--- config.mk ---
export PLATFORM = ihp-sg13g2
export DESIGN_NAME = vnlp_mem_loader
export DESIGN_NICKNAME = d
export VERILOG_FILES = /design/src/rtl/vnlp_pkg.sv /design/src/rtl/vnlp_addr_counter.sv /design/src/rtl/vnlp_mem_loader.sv
export SDC_FILE = /design/constraint.sdc
export NUM_CORES = 1
export LEC_CHECK = 0
export BUFFER_PORTS_ARGS = -buffer_cell sg13g2_buf_1
export CORE_MARGIN = 20
export CORE_UTILIZATION = 45
export DETAILED_ROUTE_END_ITERATION = 8
export GPL_TIMING_DRIVEN = 0
export PLACE_DENSITY = 0.7
export SLEW_MARGIN = 0
export SYNTH_ARGS = -nofsm -noshare
export SYNTH_HDL_FRONTEND = slang
export SYNTH_HIERARCHICAL = 1
export SYNTH_SLANG_ARGS = --single-unit
--- constraint.sdc ---
create_clock -name Clk -period 1.44 [get_ports Clk]
set_input_delay 0.36 -clock Clk [delete_from_list [all_inputs] [get_ports Clk]]
set_output_delay 0.36 -clock Clk [all_outputs]
set_load 0.03 [all_outputs]
--- src/rtl/vnlp_pkg.sv ---
// Shared widths and loader state encoding for the VNLP memory path.
package vnlp_pkg;

    localparam int unsigned ADDR_W         = 9;
    localparam int unsigned DATA_W         = 10;
    localparam int unsigned SUM_W          = ADDR_W + DATA_W;
    localparam int unsigned VNLP_MEM_DEPTH = 512;

    typedef enum logic [1:0] {
        StIdle,
        StLoad,
        StFlush,
        StDone
    } loader_state_e;

endpackage

--- src/rtl/vnlp_addr_counter.sv ---
// Loadable address counter with increment enable; wraps modulo 2^Width.
module vnlp_addr_counter #(
    parameter int unsigned Width = 9
) (
    input  logic             clk_i,
    input  logic             rst_i,
    input  logic             load_i,
    input  logic [Width-1:0] load_val_i,
    input  logic             inc_i,
    output logic [Width-1:0] addr_o
);

    logic [Width-1:0] addr_q;

    always_ff @(posedge clk_i) begin
        if (rst_i) begin
            addr_q <= '0;
        end else if (load_i) begin
            addr_q <= load_val_i;
        end else if (inc_i) begin
            addr_q <= addr_q + Width'(1);
        end
    end

    assign addr_o = addr_q;

endmodule

--- src/rtl/vnlp_mem_loader.sv ---
// Streams Count words into consecutive memory addresses from BaseAdd, keeping a running
// checksum and pulsing Done once the final write has been committed.
module vnlp_mem_loader
    import vnlp_pkg::*;
(
    input  logic              Clk,
    input  logic              Reset,
    input  logic              Start,
    input  logic [ADDR_W-1:0] BaseAdd,
    input  logic [ADDR_W:0]   Count,
    input  logic [DATA_W-1:0] InData,
    input  logic              InValid,
    output logic              InReady,
    output logic [DATA_W-1:0] WriteData,
    output logic [ADDR_W-1:0] WriteAdd,
    output logic              WriteEn,
    output logic              Busy,
    output logic              Done,
    output logic [SUM_W-1:0]  Checksum
);

    loader_state_e     state_q;
    logic [ADDR_W:0]   remaining_q;
    logic [DATA_W-1:0] wdata_q;
    logic [ADDR_W-1:0] wadd_q;
    logic              we_q;
    logic [SUM_W-1:0]  sum_q;
    logic [ADDR_W-1:0] addr;
    logic              start_acc;
    logic              transfer;

    assign start_acc = (state_q == StIdle) && Start;
    assign transfer  = (state_q == StLoad) && InValid;

    vnlp_addr_counter #(
        .Width (ADDR_W)
    ) u_addr_counter (
        .clk_i      (Clk),
        .rst_i      (Reset),
        .load_i     (start_acc),
        .load_val_i (BaseAdd),
        .inc_i      (transfer),
        .addr_o     (addr)
    );

    always_ff @(posedge Clk) begin
        if (Reset) begin
            state_q     <= StIdle;
            remaining_q <= '0;
            wdata_q     <= '0;
            wadd_q      <= '0;
            we_q        <= 1'b0;
            sum_q       <= '0;
        end else begin
            // The write port mirrors the accepted word one cycle later.
            we_q <= transfer;
            if (transfer) begin
                wdata_q     <= InData;
                wadd_q      <= addr;
                sum_q       <= sum_q + SUM_W'(InData);
                remaining_q <= remaining_q - 1'b1;
            end
            unique case (state_q)
                StIdle: begin
                    if (Start) begin
                        remaining_q <= Count;
                        sum_q       <= '0;
                        state_q     <= (Count == '0) ? StDone : StLoad;
                    end
                end
                StLoad: begin
                    if (transfer && (remaining_q == (ADDR_W+1)'(1))) begin
                        state_q <= StFlush;
                    end
                end
                StFlush: state_q <= StDone;
                StDone:  state_q <= StIdle;
                default: state_q <= StIdle;
            endcase
        end
    end

    assign InReady   = (state_q == StLoad);
    assign Busy      = (state_q != StIdle);
    assign Done      = (state_q == StDone);
    assign WriteEn   = we_q;
    assign WriteData = wdata_q;
    assign WriteAdd  = wadd_q;
    assign Checksum  = sum_q;

endmodule

--- ihp-sg13g2_excerpts/config.mk ---
# Excerpt of ihp-sg13g2/config.mk
# The design's config.mk overrides what is set with ?=.
export DONT_USE_CELLS += \
sg13g2_lgcp_1 \
sg13g2_sighold \
sg13g2_slgcp_1 \
sg13g2_dfrbp_2
export MIN_ROUTING_LAYER    ?= Metal2
export MAX_ROUTING_LAYER    ?= Metal5
--- ihp-sg13g2_excerpts/tech.lef ---
# Excerpt of ihp-sg13g2/lef/sg13g2_tech.lef
LAYER Metal1
  TYPE ROUTING ;
  DIRECTION HORIZONTAL ;
  PITCH 0.42 ;
  WIDTH 0.16 ;
END Metal1
LAYER Metal2
  TYPE ROUTING ;
  DIRECTION VERTICAL ;
  PITCH 0.48 ;
  WIDTH 0.20 ;
END Metal2
LAYER Metal3
  TYPE ROUTING ;
  DIRECTION HORIZONTAL ;
  PITCH 0.42 ;
  WIDTH 0.20 ;
END Metal3
LAYER Metal4
  TYPE ROUTING ;
  DIRECTION VERTICAL ;
  PITCH 0.48 ;
  WIDTH 0.20 ;
END Metal4
LAYER Metal5
  TYPE ROUTING ;
  DIRECTION HORIZONTAL ;
  PITCH 0.42 ;
  WIDTH 0.20 ;
END Metal5
# Excerpt of ihp-sg13g2/lef/sg13g2_stdcell.lef
SITE CoreSite
  CLASS CORE ;
  SIZE 0.48 BY 3.78 ;
END CoreSite
--- ihp-sg13g2_excerpts/setRC.tcl ---
# Excerpt of ihp-sg13g2/setRC.tcl
# Resistance in kohm and capacitance in pF, per um of wire. Final timing uses extracted values instead.
set_layer_rc -layer Metal2 -resistance 2.53519E-03 -capacitance 1.69121E-04
set_layer_rc -layer Metal3 -resistance 1.54329E-03 -capacitance 1.82832E-04
set_layer_rc -layer Metal4 -resistance 6.31424E-04 -capacitance 1.66454E-04
set_layer_rc -layer Metal5 -resistance 6.84051E-04 -capacitance 8.57431E-05
set_wire_rc -signal -resistance 2.07259E-03 -capacitance 1.73072E-04
set_wire_rc -clock -resistance 2.48603E-03 -capacitance 1.44812E-04
--- ihp-sg13g2_excerpts/cells.lib ---
/* An excerpt, not the whole library; the values are those that the flow read. It holds, for a
   selection of cell families, the type with the most instances after synthesis of run 1. Some cells
   of the worst setup path after synthesis of run 1 are included. Delay tables are given for some
   arcs of that path. The other tables are samples, cut to their first index points. Everything else
   is left out. */
/* ihp-sg13g2/lib/sg13g2_stdcell_typ_1p20V_25C.lib */
library (sg13g2_stdcell_typ_1p20V_25C) {
  delay_model : table_lookup;
  capacitive_load_unit (1,pf);
  leakage_power_unit : "1pW";
  time_unit : "1ns";
  voltage_unit : "1V";
  nom_temperature : 25;
  nom_voltage : 1.2;
  operating_conditions (sg13g2_stdcell_typ_1p20V_25C) {
    process : 1;
    temperature : 25;
    voltage : 1.2;
  }
  power_lut_template (POWER_7x7ds1) {
    variable_1 : input_transition_time;
    variable_2 : total_output_net_capacitance;
  }
  lu_table_template (TIMING_DELAY_7x7ds1) {
    variable_1 : input_net_transition;
    variable_2 : total_output_net_capacitance;
  }
  power_lut_template (passive_POWER_7x1ds1) {
    variable_1 : input_transition_time;
  }
  cell (sg13g2_buf_4) {
    area : 14.5152;
    pin (X) {
      direction : "output";
      function : "A";
      timing () {
        related_pin : "A";
        timing_sense : positive_unate;
        timing_type : combinational;
        cell_fall (TIMING_DELAY_7x7ds1) {
          index_1 ("0.0186, 0.0966, 0.174, 0.3294, 0.6408, 1.263, 2.5074");
          index_2 ("0.001, 0.0936, 0.156, 0.2592, 0.432, 0.72, 1.2");
          values ( \
            "0.0624446, 0.126646, 0.162059, 0.219971, 0.3164, 0.47678, 0.744084", \
            "0.0998451, 0.165055, 0.200625, 0.258456, 0.354944, 0.515315, 0.782426", \
            "0.124525, 0.191821, 0.227359, 0.285247, 0.381483, 0.541902, 0.809068", \
            "0.159644, 0.231784, 0.267445, 0.325087, 0.421314, 0.581694, 0.848629", \
            "0.206049, 0.287523, 0.324136, 0.381138, 0.476863, 0.636349, 0.903047", \
            "0.260422, 0.356317, 0.393672, 0.451581, 0.546171, 0.704788, 0.970741", \
            "0.316414, 0.433542, 0.476436, 0.536923, 0.632485, 0.792146, 1.05667" \
          );
        }
      }
    }
    pin (A) {
      direction : "input";
      capacitance : 0.00370215;
    }
  }
  cell (sg13g2_dfrbpq_1) {
    area : 48.9888;
    cell_leakage_power : 510.516;
    pin (Q) {
      direction : "output";
      function : "IQ";
    }
    pin (CLK) {
      direction : "input";
      capacitance : 0.00276968;
      internal_power () {
        rise_power (passive_POWER_7x1ds1) {
          index_1 ("0.0186, 0.0966, 0.174");
          values ( \
            "0.0110468, 0.0106605, 0.0106869" \
          );
        }
      }
    }
    pin (D) {
      direction : "input";
      capacitance : 0.00141962;
    }
    pin (RESET_B) {
      direction : "input";
      capacitance : 0.00508666;
    }
    ff (IQ,IQN) {
      clear : "RESET_B'";
      clocked_on : "CLK";
      next_state : "D";
    }
  }
  cell (sg13g2_nand2_1) {
    area : 7.2576;
    cell_leakage_power : 81.2456;
    pin (Y) {
      direction : "output";
      function : "!(A*B)";
      internal_power () {
        related_pin : "B";
        rise_power (POWER_7x7ds1) {
          index_1 ("0.0186, 0.0966");
          index_2 ("0.001, 0.0234, 0.039");
          values ( \
            "0.00191815, 0.00206323, 0.00203896", \
            "0.00176814, 0.00192937, 0.00193448" \
          );
        }
      }
    }
    pin (A) {
      direction : "input";
      capacitance : 0.00288593;
    }
    pin (B) {
      direction : "input";
      capacitance : 0.00297812;
    }
  }
  cell (sg13g2_nand3_1) {
    area : 9.072;
    pin (Y) {
      direction : "output";
      function : "!(A*B*C)";
      timing () {
        related_pin : "C";
        timing_sense : negative_unate;
        timing_type : combinational;
        cell_fall (TIMING_DELAY_7x7ds1) {
          index_1 ("0.0186, 0.0966, 0.174, 0.3294, 0.6408, 1.263, 2.5074");
          index_2 ("0.001, 0.0234, 0.039, 0.0648, 0.108, 0.18, 0.3");
          values ( \
            "0.0571511, 0.192513, 0.285443, 0.439264, 0.696317, 1.12471, 1.839", \
            "0.0828929, 0.223763, 0.317191, 0.471129, 0.728545, 1.15743, 1.87152", \
            "0.099889, 0.250183, 0.344842, 0.499122, 0.756678, 1.18554, 1.8998", \
            "0.123249, 0.295429, 0.395541, 0.55316, 0.811579, 1.24064, 1.95658", \
            "0.153729, 0.37037, 0.482429, 0.65214, 0.919915, 1.35218, 2.06685", \
            "0.191117, 0.4857, 0.621321, 0.817591, 1.11162, 1.56554, 2.29138", \
            "0.248953, 0.650458, 0.832689, 1.07665, 1.42319, 1.93123, 2.70611" \
          );
        }
      }
    }
    pin (A) {
      direction : "input";
      capacitance : 0.00287977;
    }
    pin (B) {
      direction : "input";
      capacitance : 0.00300949;
    }
    pin (C) {
      direction : "input";
      capacitance : 0.00297917;
    }
  }
  cell (sg13g2_nor2_1) {
    area : 7.2576;
    cell_leakage_power : 82.9235;
    pin (Y) {
      direction : "output";
      function : "!(A+B)";
    }
    pin (A) {
      direction : "input";
      capacitance : 0.00304068;
    }
    pin (B) {
      direction : "input";
      capacitance : 0.00291906;
    }
  }
  cell (sg13g2_o21ai_1) {
    area : 9.072;
    pin (Y) {
      direction : "output";
      function : "!((A1+A2)*B1)";
      timing () {
        related_pin : "A1";
        timing_sense : negative_unate;
        timing_type : combinational;
        cell_rise (TIMING_DELAY_7x7ds1) {
          index_1 ("0.0186, 0.0966, 0.174, 0.3294, 0.6408, 1.263, 2.5074");
          index_2 ("0.001, 0.0234, 0.039, 0.0648, 0.108, 0.18, 0.3");
          values ( \
            "0.0668415, 0.223627, 0.330984, 0.508018, 0.804765, 1.29807, 2.12143", \
            "0.0953483, 0.256032, 0.363672, 0.540956, 0.837477, 1.33134, 2.15476", \
            "0.113884, 0.283765, 0.391799, 0.569293, 0.86581, 1.36012, 2.18272", \
            "0.14018, 0.334521, 0.447091, 0.626565, 0.923634, 1.41808, 2.24234", \
            "0.177062, 0.419033, 0.545726, 0.737104, 1.04045, 1.5361, 2.35958", \
            "0.230108, 0.545586, 0.69841, 0.92049, 1.25197, 1.76604, 2.59242", \
            "0.311662, 0.729801, 0.929623, 1.20332, 1.59581, 2.17108, 3.04503" \
          );
        }
      }
    }
    pin (A1) {
      direction : "input";
      capacitance : 0.00337155;
    }
    pin (A2) {
      direction : "input";
      capacitance : 0.0033406;
    }
    pin (B1) {
      direction : "input";
      capacitance : 0.00320963;
    }
  }
}
# == Word-level counts from Yosys, hierarchy flattened ==
# Index checks and enable logic that the tools add are counted.
# word_totals
input_bits,33
word_cells,36
out_inout_bits,42
ff_bits,60
# classes
n_mux,12
n_reduce_logical,8
n_eq_ne,6
add_sub_neg,3
# ops
operator,count
19-bit two-way mux,3
10-bit two-way mux,3
19-bit by 10-bit adder with 19-bit output,1
9-bit two-way mux,2
"10-bit by 1-bit equality test with 1-bit output, second input constant",1
10-bit zero test,1
"10-bit by 1-bit subtractor with 10-bit output, second input constant",1
"9-bit by 1-bit adder with 9-bit output, second input constant",1
2-bit case mux with 4 select lines,1
2-bit two-way mux,3
"2-bit equality test, second input constant",2
2-bit nonzero test,2
1-bit logical AND,3
"2-bit by 1-bit equality test with 1-bit output, second input constant",1
2-bit zero test,1
"2-bit by 1-bit inequality test with 1-bit output, second input constant",1
"2-bit inequality test, second input constant",1
2-bit AND reduction,1

# == Depth between registers and ports, before layout ==
# Gate-level depths: netlist of run 1.
# depth
word_depth,5
mapped_depth,9
ltp_nobuf,7

# == Modules after synthesis ==
# The synthesis of run 1 kept the hierarchy.
# by_module_without_submodules
module,seq_area_each_um2,n_inst,cells_each,area_each_um2
vnlp_mem_loader,2498.4,1,363,5508.4
vnlp_addr_counter,440.9,1,60,921.7

# == Worst setup path before layout of run 1 ==
# No wires, ideal clock.
# synth_timing
path_kind,input port to flip-flop
from,input InData[0]
to,register sum_q[17] (netlist: Checksum[17])
setup_time_ps,122
cell_stages,8
path_buffers,1
required_ps,1318
path_slack_ps,-115
t_arrival_ps,1433
path_cell_list,and2_2 a221oi_1 o21ai_1 a21o_1 nand3_1 buf_4 a21oi_2 mux2_1
# synth_between
elab_chain_len,4
# synth_lines
element,line,source
from (decl),vnlp_mem_loader.sv:11,"input logic [DATA_W-1:0] InData,"
19-bit by 10-bit adder with 19-bit output *,vnlp_mem_loader.sv:60,sum_q <= sum_q + SUM_W'(InData);
19-bit two-way mux *,vnlp_mem_loader.sv:57,if (transfer) begin
19-bit two-way mux,vnlp_mem_loader.sv:65,if (Start) begin
19-bit two-way mux *,vnlp_mem_loader.sv:63,unique case (state_q)
to (signal assigned),vnlp_mem_loader.sv:60,
to (decl),vnlp_mem_loader.sv:27,logic [SUM_W-1:0] sum_q;
# Mark *: on every way between the ends. The rest lies on a longest branch, timed or not.
# A chain may end at the register's enable or synchronous reset.

# == Worst setup path in the final report of run 1 ==
# layout_timing
from,register sum_q[1] (netlist: Checksum[1])
to,register sum_q[7] (netlist: Checksum[7])
# layout_between
elab_chain_len,4
# layout_lines
element,line
19-bit by 10-bit adder with 19-bit output *,vnlp_mem_loader.sv:60
19-bit two-way mux *,vnlp_mem_loader.sv:57
19-bit two-way mux,vnlp_mem_loader.sv:65
19-bit two-way mux *,vnlp_mem_loader.sv:63
# Marks and branches as above.

# == Cells and area after synthesis of run 1, for the excerpt's cell types ==
# synth_cell_usage
cell_type,count,total_area_um2
dfrbpq_1,60,2939.3
nand2_1,59,428.2
nor2_1,46,333.8
o21ai_1,23,208.7
nand3_1,14,127.0
buf_4,5,72.6
types not in the excerpt (30),216,2320.5
total,423,6430.1

# == Cell delays on the worst setup path before layout of run 1 ==
# No wires, ideal clock.
# synth_path_start
path_kind,input port to flip-flop
port_arrival_ns,0.3600
# synth_arcs
cell_type,pins,edges,input_slew_ns,load_pF,cell_delay_ns,t_out_ns
and2_2,A -> X,rise -> rise,0.0000,0.0110,0.0904,0.4504
a221oi_1,B2 -> Y,rise -> fall,0.0444,0.0096,0.0972,0.5477
o21ai_1,A1 -> Y,fall -> rise,0.1198,0.0214,0.2499,0.7976
a21o_1,A2 -> X,rise -> rise,0.2454,0.0090,0.1852,0.9828
nand3_1,C -> Y,rise -> fall,0.0563,0.0036,0.0853,1.0681
buf_4,A -> X,fall -> fall,0.0807,0.0539,0.1294,1.1975
a21oi_2,A2 -> Y,fall -> rise,0.0561,0.0051,0.0765,1.2740
mux2_1,S -> X,rise -> fall,0.0639,0.0014,0.1593,1.4333
# synth_path_end
t_arrival_ns,1.4333
required_ns,1.3182
path_slack_ns,-0.1151

==> results_dict.tcl, run 1 <==
set metrics [dict create \
    status "complete, but fails checks" \
    violations "max-fanout violations, negative setup slack" \
    numCtsBuffers 17 \
    grt.total_usage_pct 7.72 \
    clk_path_buf_depth 2 \
    cp-startpoint "Checksum[1]" \
    antenna_found_initial 0 \
    netlist_area_um2 6430 \
    synthCells 423 \
    metal4_length_um 470 \
    crit_end "Checksum[7]" \
    ant_nets 0 \
    initial_utilization_pct 47.6 \
    timing.hold.ws_ns 0.198 \
    gp_congestion 0.566 \
    cts.sinks 60 \
    grt_pass1_vias 3493 \
    synth.ff_latch_count 60 \
    place.detailed.hpwl_mm 10.7 \
    io_buffers 73 \
    ff2ff_setup_slack_ns -0.02 \
    finish.instance_area_um2 8510 \
    crit_type "reg2reg" \
    fp.dieH_um 160 \
    synth.distinct_cells 36 \
    fin_skew_ns 0.00566 \
    period_needed_ns 1.46 \
    die_w_um 160 \
    place_area_um2 7550 \
    reg2reg_from "Checksum[1]" \
    syn_avg_cell_area_um2 15.2 \
    synth_largest_area_cell "dfrbpq_1" \
    fin_total_pwr_w 0.00437 \
    overflow 0 \
    rows 30 \
    fin_tns_setup_ns -0.0745 \
    clock_latency_ns 0.33 \
    hold_path_depth 3 \
    fin_nets 662 \
    ioPinCount 75 \
    cts_tree "built" \
    cts-root-buf "buf_4" \
    detail_route.iter0.violations 279 \
    final_common_cell "buf_1" \
    core-area_um2 13500 \
    die_area_um2 25500 \
    leakage_nw 356 \
    drv_fanout 1 \
    post-place-ws_ns -0.746 \
    tap_cells 0 \
    wl_mm 14.3 \
    worst_slack_ns -0.0250 \
    diodes 0 \
    hold_class "in2reg" \
    synthFlopType "dfrbpq_1" \
    num_vias 3505 \
    slew_viol_final 0 \
    rr_worst_depth 10 \
    timing.final.hold_violations 0 \
    dr.pass1.iters 4 \
    finalCritPeriodShare_pct 102 \
    max_cap_violations 0 \
    path_max_fanout 5 \
    area_growth_pct 32.4 \
    cts_hold_buffers 0 \
    grt_max_degree 17 \
    path_clk_slew_ns 0.03 \
    setup_viol_count_final 8 \
    crit_required_ns 1.66 \
    avgRoutedWirePerCell_um 22.7 \
    wl_metal3_mm 6.54 \
    viasPerCell 5.55 \
    critPathLaunchType "flip-flop" \
    slew_headroom_pct 87.0 \
    ys_top_cells_by_area "dfrbpq_1 46%, nand2_1 6.7%, a21oi_1 5.4%" \
    timing.fmax_ghz 0.683 \
    worst-slew-pin-transition_ns 0.325 \
    rsz0062_at_grt "yes" \
    ir_drop_mv 13.3 \
    yosysTopAreaCellShare_pct 45.7 \
    remaining_drc_errors 0 \
    layout-drive-gt1-share_pct 11.6 \
    r2r_end "Checksum[7]" \
    drt-metal2-wl_mm 7.31 \
    crit_path_end_kind "flip-flop" \
    worst-endpoint-arrival_ns 1.68 \
    grt_pass1_wl_mm 22.3 \
    layout_common_cells "122 x buf_1, 60 x tiehi, 56 x nand2_1" \
    ys_seq_area_share_pct 45.7 \
    cts_max_level 4 \
    p_per_area_nw_per_um2 514 \
    yosys_warnings 4 \
]
[how the worst min path moves through the flow]
stage,from,endpoint,slack (ns)
floorplan,u_addr_counter/addr_o[8],WriteAdd[8],0.27
global placement,u_addr_counter/addr_o[8],WriteAdd[8],0.28
detailed placement,u_addr_counter/addr_o[8],WriteAdd[8],0.29
CTS,BaseAdd[3],u_addr_counter/addr_o[3],0.19
global route,BaseAdd[3],u_addr_counter/addr_o[3],0.19
finish,BaseAdd[4],u_addr_counter/addr_o[4],0.20
[power by group]
part	switching, W	total [W]	internal, W
clock network	0.000496	0.00134	0.000844
registers	0.0000626	0.00246	0.00240
logic	0.000344	0.000575	0.000231
total	0.000902	0.00437	0.00347
[timing repair]
item,4_1_cts,5_1_grt
gates cloned,0,0
pin swaps,25,26
setup endpoints to repair,25,25
setup buffers,19,18
resized for setup,26,23
[sequential cells by signal, indices dropped and copies added (netlist names)]
register,flops
Checksum,19
WriteData,10
remaining_q,10
WriteAdd,9
u_addr_counter/addr_o,9
state_q,2
WriteEn,1
[critical path: stages (launching register included)]
cell      delay (ns)
dfrbpq_2        0.19
or2_1           0.11
a221oi_1        0.17
buf_2           0.13
o21ai_1         0.09
buf_2           0.13
buf_2           0.08
a21oi_2         0.07
o21ai_1         0.10
a21oi_1         0.11
mux2_1          0.18
[kinds of logic after synthesis]
family / share of synthesized area, %
muxes: 3.10
buffers and inverters: 4.85
other: 0.226
and+or+nand+nor: 27.5
xor gates and xnor gates: 5.42
AOI/OAI and AO/OA: 13.2
DFF: 45.7
[cell type report]
| type | instances | area [µm²] |
|---|---|---|
| Buffer | 20 | 261 |
| Clock buffer | 17 | 392 |
| Clock inverter | 4 | 21.8 |
| Fill cell | 713 | 4980 |
| Inverter | 18 | 105 |
| Multi-Input combinational cell | 323 | 3220 |
| Sequential cell | 60 | 2950 |
| Tie cell | 60 | 435 |
| Timing Repair Buffer | 129 | 1130 |
[metrics by stage]
stage	util [%]	instances
after detailed placement	55.9	575
after global routing	63.1	631
after CTS	60.9	614
final	63.1	631
after floorplan	-	481
after global placement	54.8	554
[layer usage]
metal | share of wire (%) | track usage [%]
Metal5 | 0 | 0
Metal4 | 3.3 | 0.0532
Metal3 | 46 | 12.6
Metal2 | 51 | 19.0
[synthesized netlist by cell type (all sizes together), types with 2 or more instances]
cell	n
dfrbpq	60
nand2	59
a21oi	47
nor2	47
and2	23
o21ai	23
buf	18
inv	18
nand4	16
nor3	16
nand3	14
xnor2	13
mux2	11
xor2	11
a21o	8
nor4	6
and4	4
nand2b	4
nor2b	4
or3	4
a22oi	3
or2	3
a221oi	2
and3	2
nand3b	2
tiehi	2
(Power assumes the default switching activity.)
==> run 2: changes to the inputs <==
PLACE_DENSITY = 0.81   (was 0.7)
==> run 2 against run 1 <==
  * The flow still finishes with violations (max-fanout violations, negative setup slack)
  * Setup slack got worse by 0.068 ns
  * First-iteration DRC count increased by 16%
  * Global-route usage about the same
  * Sequential share of layout area increased by 0.11 points
  * Critical path depth unchanged
  * Wire length increased by 2.8%
  * Critical path type unchanged
  * Critical endpoint unchanged
  * Highest routed layer unchanged
==> results_dict.tcl, run 2 (same netlist as run 1, synthesis figures left out) <==
set metrics [dict create \
    timing.fmax_ghz 0.652 \
    overflow 0 \
    grt.total_usage_pct 7.71 \
    fin_cells 628 \
    crit_required_ns 1.65 \
    clock_latency_ns 0.33 \
    antenna_found_initial 0 \
    ioPinCount 75 \
    detail_route.iter0.violations 324 \
    path_max_fanout 4 \
    rows 30 \
    dr.pass1.iters 4 \
    critPathLaunchType "flip-flop" \
    worst-endpoint-arrival_ns 1.74 \
    layout-drive-gt1-share_pct 11.8 \
    die_area_um2 25500 \
    io_buffers 73 \
    core-area_um2 13500 \
    fp.dieH_um 160 \
    crit_path_end_kind "flip-flop" \
    fin_util_pct 62.9 \
    clk_path_buf_depth 2 \
    leakage_nw 362 \
    setup_viol_count_final 15 \
    remaining_drc_errors 0 \
    p_per_area_nw_per_um2 514 \
    slew_headroom_pct 86.3 \
    cts.sinks 60 \
    num_vias 3659 \
    final_common_cell "buf_1" \
    swShare_pct 20.5 \
    path_clk_slew_ns 0.03 \
    finalCritPeriodShare_pct 106 \
    cts_tree "built" \
    cts_hold_buffers 0 \
    period_needed_ns 1.53 \
    place.detailed.hpwl_mm 10.7 \
    largest_register_ffs 19 \
    numCtsBuffers 17 \
    slew_viol_final 0 \
    worst-slew-pin-transition_ns 0.342 \
    internal_power_w 0.00347 \
    cts-root-buf "buf_4" \
    tap_cells 0 \
    timing.final.hold_violations 0 \
    hold_class "in2reg" \
    rsz0062_at_grt "yes" \
    pwr-share-seq_pct 56.3 \
    crit_type "reg2reg" \
    grt_pass1_vias 3531 \
    area_growth_pct 32.0 \
    drv_fanout 1 \
    violations "max-fanout violations, negative setup slack" \
    layout_common_cells "121 x buf_1, 60 x tiehi, 55 x nand2_1" \
    max_cap_violations 0 \
    dp.cells 575 \
    diodes 0 \
    p_switching_w 0.000896 \
    fin_tns_setup_ns -0.851 \
    combinationalPowerShare_pct 13.4 \
    gp_congestion 0.567 \
    ir_drop_mv 9.69 \
    worst_slack_ns -0.0930 \
    avgRoutedWirePerCell_um 23.4 \
    grt_max_degree 17 \
    fin_nets 659 \
    die_w_um 160 \
    viasPerCell 5.83 \
    ant_nets 0 \
    initial_utilization_pct 47.6 \
    status "complete, but fails checks" \
    cts_max_level 4 \
    grt_pass1_wl_mm 22.4 \
    wl_mm 14.7 \
    fin_skew_ns 0.00335 \
    p_clk_share_pct 30.3 \
]
[run 2: path summary, 6_finish.rpt]
path | to | cells after the start | slack, ns | startpoint
min | u_addr_counter/addr_o[3] | 3 | 0.21 | BaseAdd[3]
max | Checksum[7] | 10 | -0.09 | Checksum[1]
min reg2reg | WriteAdd[8] | 2 | 0.29 | u_addr_counter/addr_o[8]
max reg2reg | Checksum[7] | 10 | -0.09 | Checksum[1]
[run 2: power by group through the flow]
stage               Combinational (W)  Sequential (W)  Clock [W]
finish                       0.000583         0.00246    0.00132
global route                 0.000637         0.00247    0.00142
CTS                          0.000529         0.00246    0.00135
detailed placement           0.000492         0.00247          0
global placement             0.000456         0.00247          0
floorplan                    0.000306         0.00249          0
[run 2: area by class of cell]
cell class | instances | area, µm²
plain buffers | 17 | 209
inverters | 18 | 112
tie cells | 60 | 435
clock buffers | 17 | 392
flip-flops and latches | 60 | 2950
repair buffers | 129 | 1140
clock inverters | 4 | 21.8
fillers | 692 | 5010
multi-input cells | 323 | 3220
[run 2: layer usage]
layer	vias to the layer above	wire length (µm)	track usage, %
Metal1	1846	-	-
Metal2	1644	7600	19.8
Metal3	169	6100	11.6
Metal4	0	1020	0.479
Metal5	-	0	0
[run 2: repair_timing]
| action | in CTS | in global routing |
|---|---|---|
| endpoints found under the setup margin | 25 | 29 |
| pin swaps | 21 | 22 |
| gates resized for setup | 33 | 23 |
| setup buffers | 26 | 12 |
[run 2: metrics by stage]
| step | hold WS [ns] | setup slack, ns | power (W) | area [µm²] |
|---|---|---|---|---|
| after CTS | 0.189 | -0.0277 | 0.00434 | 8230 |
| after global placement | 0.281 | -0.342 | 0.00293 | 7390 |
| after floorplan | 0.273 | -0.110 | 0.00280 | 6860 |
| after detailed placement | 0.283 | -0.773 | 0.00297 | 7550 |
| final | 0.206 | -0.0930 | 0.00437 | 8490 |
| after global routing | 0.183 | -0.202 | 0.00452 | 8490 |
[run 2: worst max-delay path, cell delays in order (launching register included)]
cell,delay [ns]
dfrbpq_2,0.19
or2_1,0.11
a221oi_1,0.24
o21ai_1,0.15
buf_2,0.13
buf_8,0.08
buf_8,0.07
a21oi_2,0.08
o21ai_1,0.08
a21oi_1,0.10
mux2_1,0.19
==> run 3: changes to the inputs <==
CTS_CLUSTER_SIZE = 6   (was default)
MAX_ROUTING_LAYER = Metal4   (was default)
SETUP_SLACK_MARGIN = 0.3   (was default)
==> run 3 against run 2 <==
  * The run still ends with max-fanout violations, negative setup slack unresolved
  * Via count grew 13%
  * Critical path depth is 2 higher
  * Fmax decreased by 10%
  * Worst hold slack better by 0.0087 ns
  * Register-to-register slack lost 0.18 ns
  * Cell count grew 5.7%
  * Setup slack worse by 0.18 ns
  * Sequential share of layout area decreased by 5.4 points
  * Wire length up 32%
  * Clock power up 4%
  * Sequential power is essentially flat
  * Critical path type unchanged
  * Largest power group unchanged
==> results_dict.tcl, run 3 (same netlist as run 1, synthesis figures left out) <==
set metrics [dict create \
    area_growth_pct 56.1 \
    overflow 0 \
    hold_class "in2reg" \
    status "complete, but fails checks" \
    avgRoutedWirePerCell_um 29.3 \
    worst_slack_ns -0.270 \
    ioPinCount 75 \
    cts_hold_buffers 0 \
    drt-metal2-wl_mm 10.3 \
    cts_max_level 4 \
    grt_use_metal3_pct 12.2 \
    clock_latency_ns 0.33 \
    die_area_um2 25500 \
    timing.final.hold_violations 0 \
    antenna_found_initial 0 \
    wl_mm 19.5 \
    drv_fanout 1 \
    cts-root-buf "buf_4" \
    fin_cells 664 \
    numCtsBuffers 17 \
    core-area_um2 13500 \
    timing.fmax_ghz 0.585 \
    largest_register_ffs 19 \
    worst-slew-pin-transition_ns 0.288 \
    layout_common_cells "106 x buf_1, 60 x tiehi, 54 x dfrbpq_1" \
    finish.instance_area_um2 10000 \
    multi_input_area_um2 3530 \
    num_vias 4119 \
    final_common_cell "buf_1" \
    seqCellArea_um2 2950 \
    io_buffers 73 \
    setup_viol_count_final 17 \
    period_needed_ns 1.71 \
    viasPerCell 6.20 \
    slowest_delay_ns 0.26 \
    finalCritPeriodShare_pct 119 \
    fp.dieH_um 160 \
    grt_busiest_layer "Metal2" \
    slew_headroom_pct 88.5 \
    dp.cells 575 \
    fin_util_pct 74.4 \
    clk_path_buf_depth 2 \
    crit_path_end_kind "flip-flop" \
    ant_nets 0 \
    critPathLaunchType "flip-flop" \
    nFillCells 531 \
    cts_tree "built" \
    p_per_area_nw_per_um2 477 \
    max_cap_violations 0 \
    rows 30 \
    initial_utilization_pct 47.6 \
    rsz0062_at_grt "yes" \
    path_clk_slew_ns 0.03 \
    violations "max-fanout violations, negative setup slack" \
    wl_metal3_mm 7.36 \
    crit_type "reg2reg" \
    grt.total_usage_pct 11.6 \
    fin_skew_ns 0.00467 \
    remaining_drc_errors 0 \
    metal4_length_mm 1.83 \
    slowest_stage "o21ai_1" \
    layout-drive-gt1-share_pct 28.5 \
    fin_nets 695 \
    detail_route.iter0.violations 460 \
    slew_viol_final 0 \
    path_max_fanout 8 \
    grt_max_degree 17 \
    place_area_um2 7640 \
    crit_required_ns 1.65 \
    cts.sinks 60 \
    tap_cells 0 \
    diodes 0 \
    post-place-ws_ns -0.800 \
    worstPathCellList "buf_2 > and2_1 > a221oi_1 > o21ai_1 > buf_1 > buf_1 > nand3_1 > and4_1 > buf_8 > buf_16 > a21oi_2 > mux2_1" \
    grt_pass1_vias 3623 \
    dr.pass1.iters 5 \
    ir_drop_mv 6.84 \
    cpMostUsedCell "buf_1" \
    grt_util_metal2_pct 22.0 \
    grt_pass1_wl_mm 24.1 \
    die_w_um 160 \
    place.detailed.hpwl_mm 10.9 \
    metal4_usage_pct 0.372 \
    gp_congestion 0.698 \
    leakage_nw 316 \
    worst-endpoint-arrival_ns 1.92 \
]
## run 3: cell types whose count changed in the layout (fill, tap and decap cells not counted), moves of 8 or more
| cell | delta |
|---|---|
| nand2_1 | -24 |
| nand2_2 | +24 |
| a21oi_1 | -21 |
| a21oi_2 | +21 |
| buf_16 | +21 |
| buf_2 | +21 |
| buf_1 | -15 |
| nor2_1 | -9 |
| nor2_2 | +9 |
| nor3_1 | -9 |
| nor3_2 | +9 |
| buf_8 | +8 |
## run 3: critical path: cells and delay by family (launching register included)
kind            cells  cell delay (ns)
compound gates      3             0.40
mux                 1             0.17
flops               1             0.18
simple gates        3             0.36
buf+inv             5             0.47
## run 3: what timing repair did
action / 4_1_cts / 5_1_grt
gates cloned: 0 / 0
setup buffers: 41 / 27
endpoints found under the setup margin: 56 / 68
gates resized for setup: 81 / 131
pin swaps: 33 / 59
## run 3: layer usage
layer,up-vias,part of all wire [%]
Metal5,-,0
Metal4,0,9.4
Metal3,285,38
Metal2,1923,53
Metal1,1911,-
## run 3: power by group
part / internal [W] / switching [W]
Combinational: 0.000472 / 0.000471
Clock: 0.000844 / 0.000530
Sequential: 0.00240 / 0.0000771
## run 3: stage by stage
stage | setup TNS [ns] | total power [W] | hold slack (ns)
after global routing | -4.07 | 0.00493 | 0.185
after global placement | -4.20 | 0.00295 | 0.282
final | -3.49 | 0.00479 | 0.215
after CTS | -0.473 | 0.00447 | 0.191
after detailed placement | -15.48 | 0.00299 | 0.288
after floorplan | -0.945 | 0.00282 | 0.273
## run 3: cell type report
| cell class | instances | share of cell area (%) |
|---|---|---|
| multi-input cells | 323 | 35.2 |
| flip-flops and latches | 60 | 29.4 |
| repair buffers | 162 | 21.4 |
| plain buffers | 20 | 4.36 |
| tie cells | 60 | 4.34 |
| clock buffers | 17 | 3.90 |
| inverters | 18 | 1.17 |
| clock inverters | 4 | 0.217 |
## run 3: final timing paths
check                    start                  endpoint  slack, ns  depth (start not counted)
hold reg to reg   WriteData[3]              WriteData[3]       0.30                          2
hold / removal      BaseAdd[3]  u_addr_counter/addr_o[3]       0.22                          3
setup / recovery   Checksum[1]              Checksum[16]      -0.27                         12
setup reg to reg   Checksum[1]              Checksum[16]      -0.27                         12
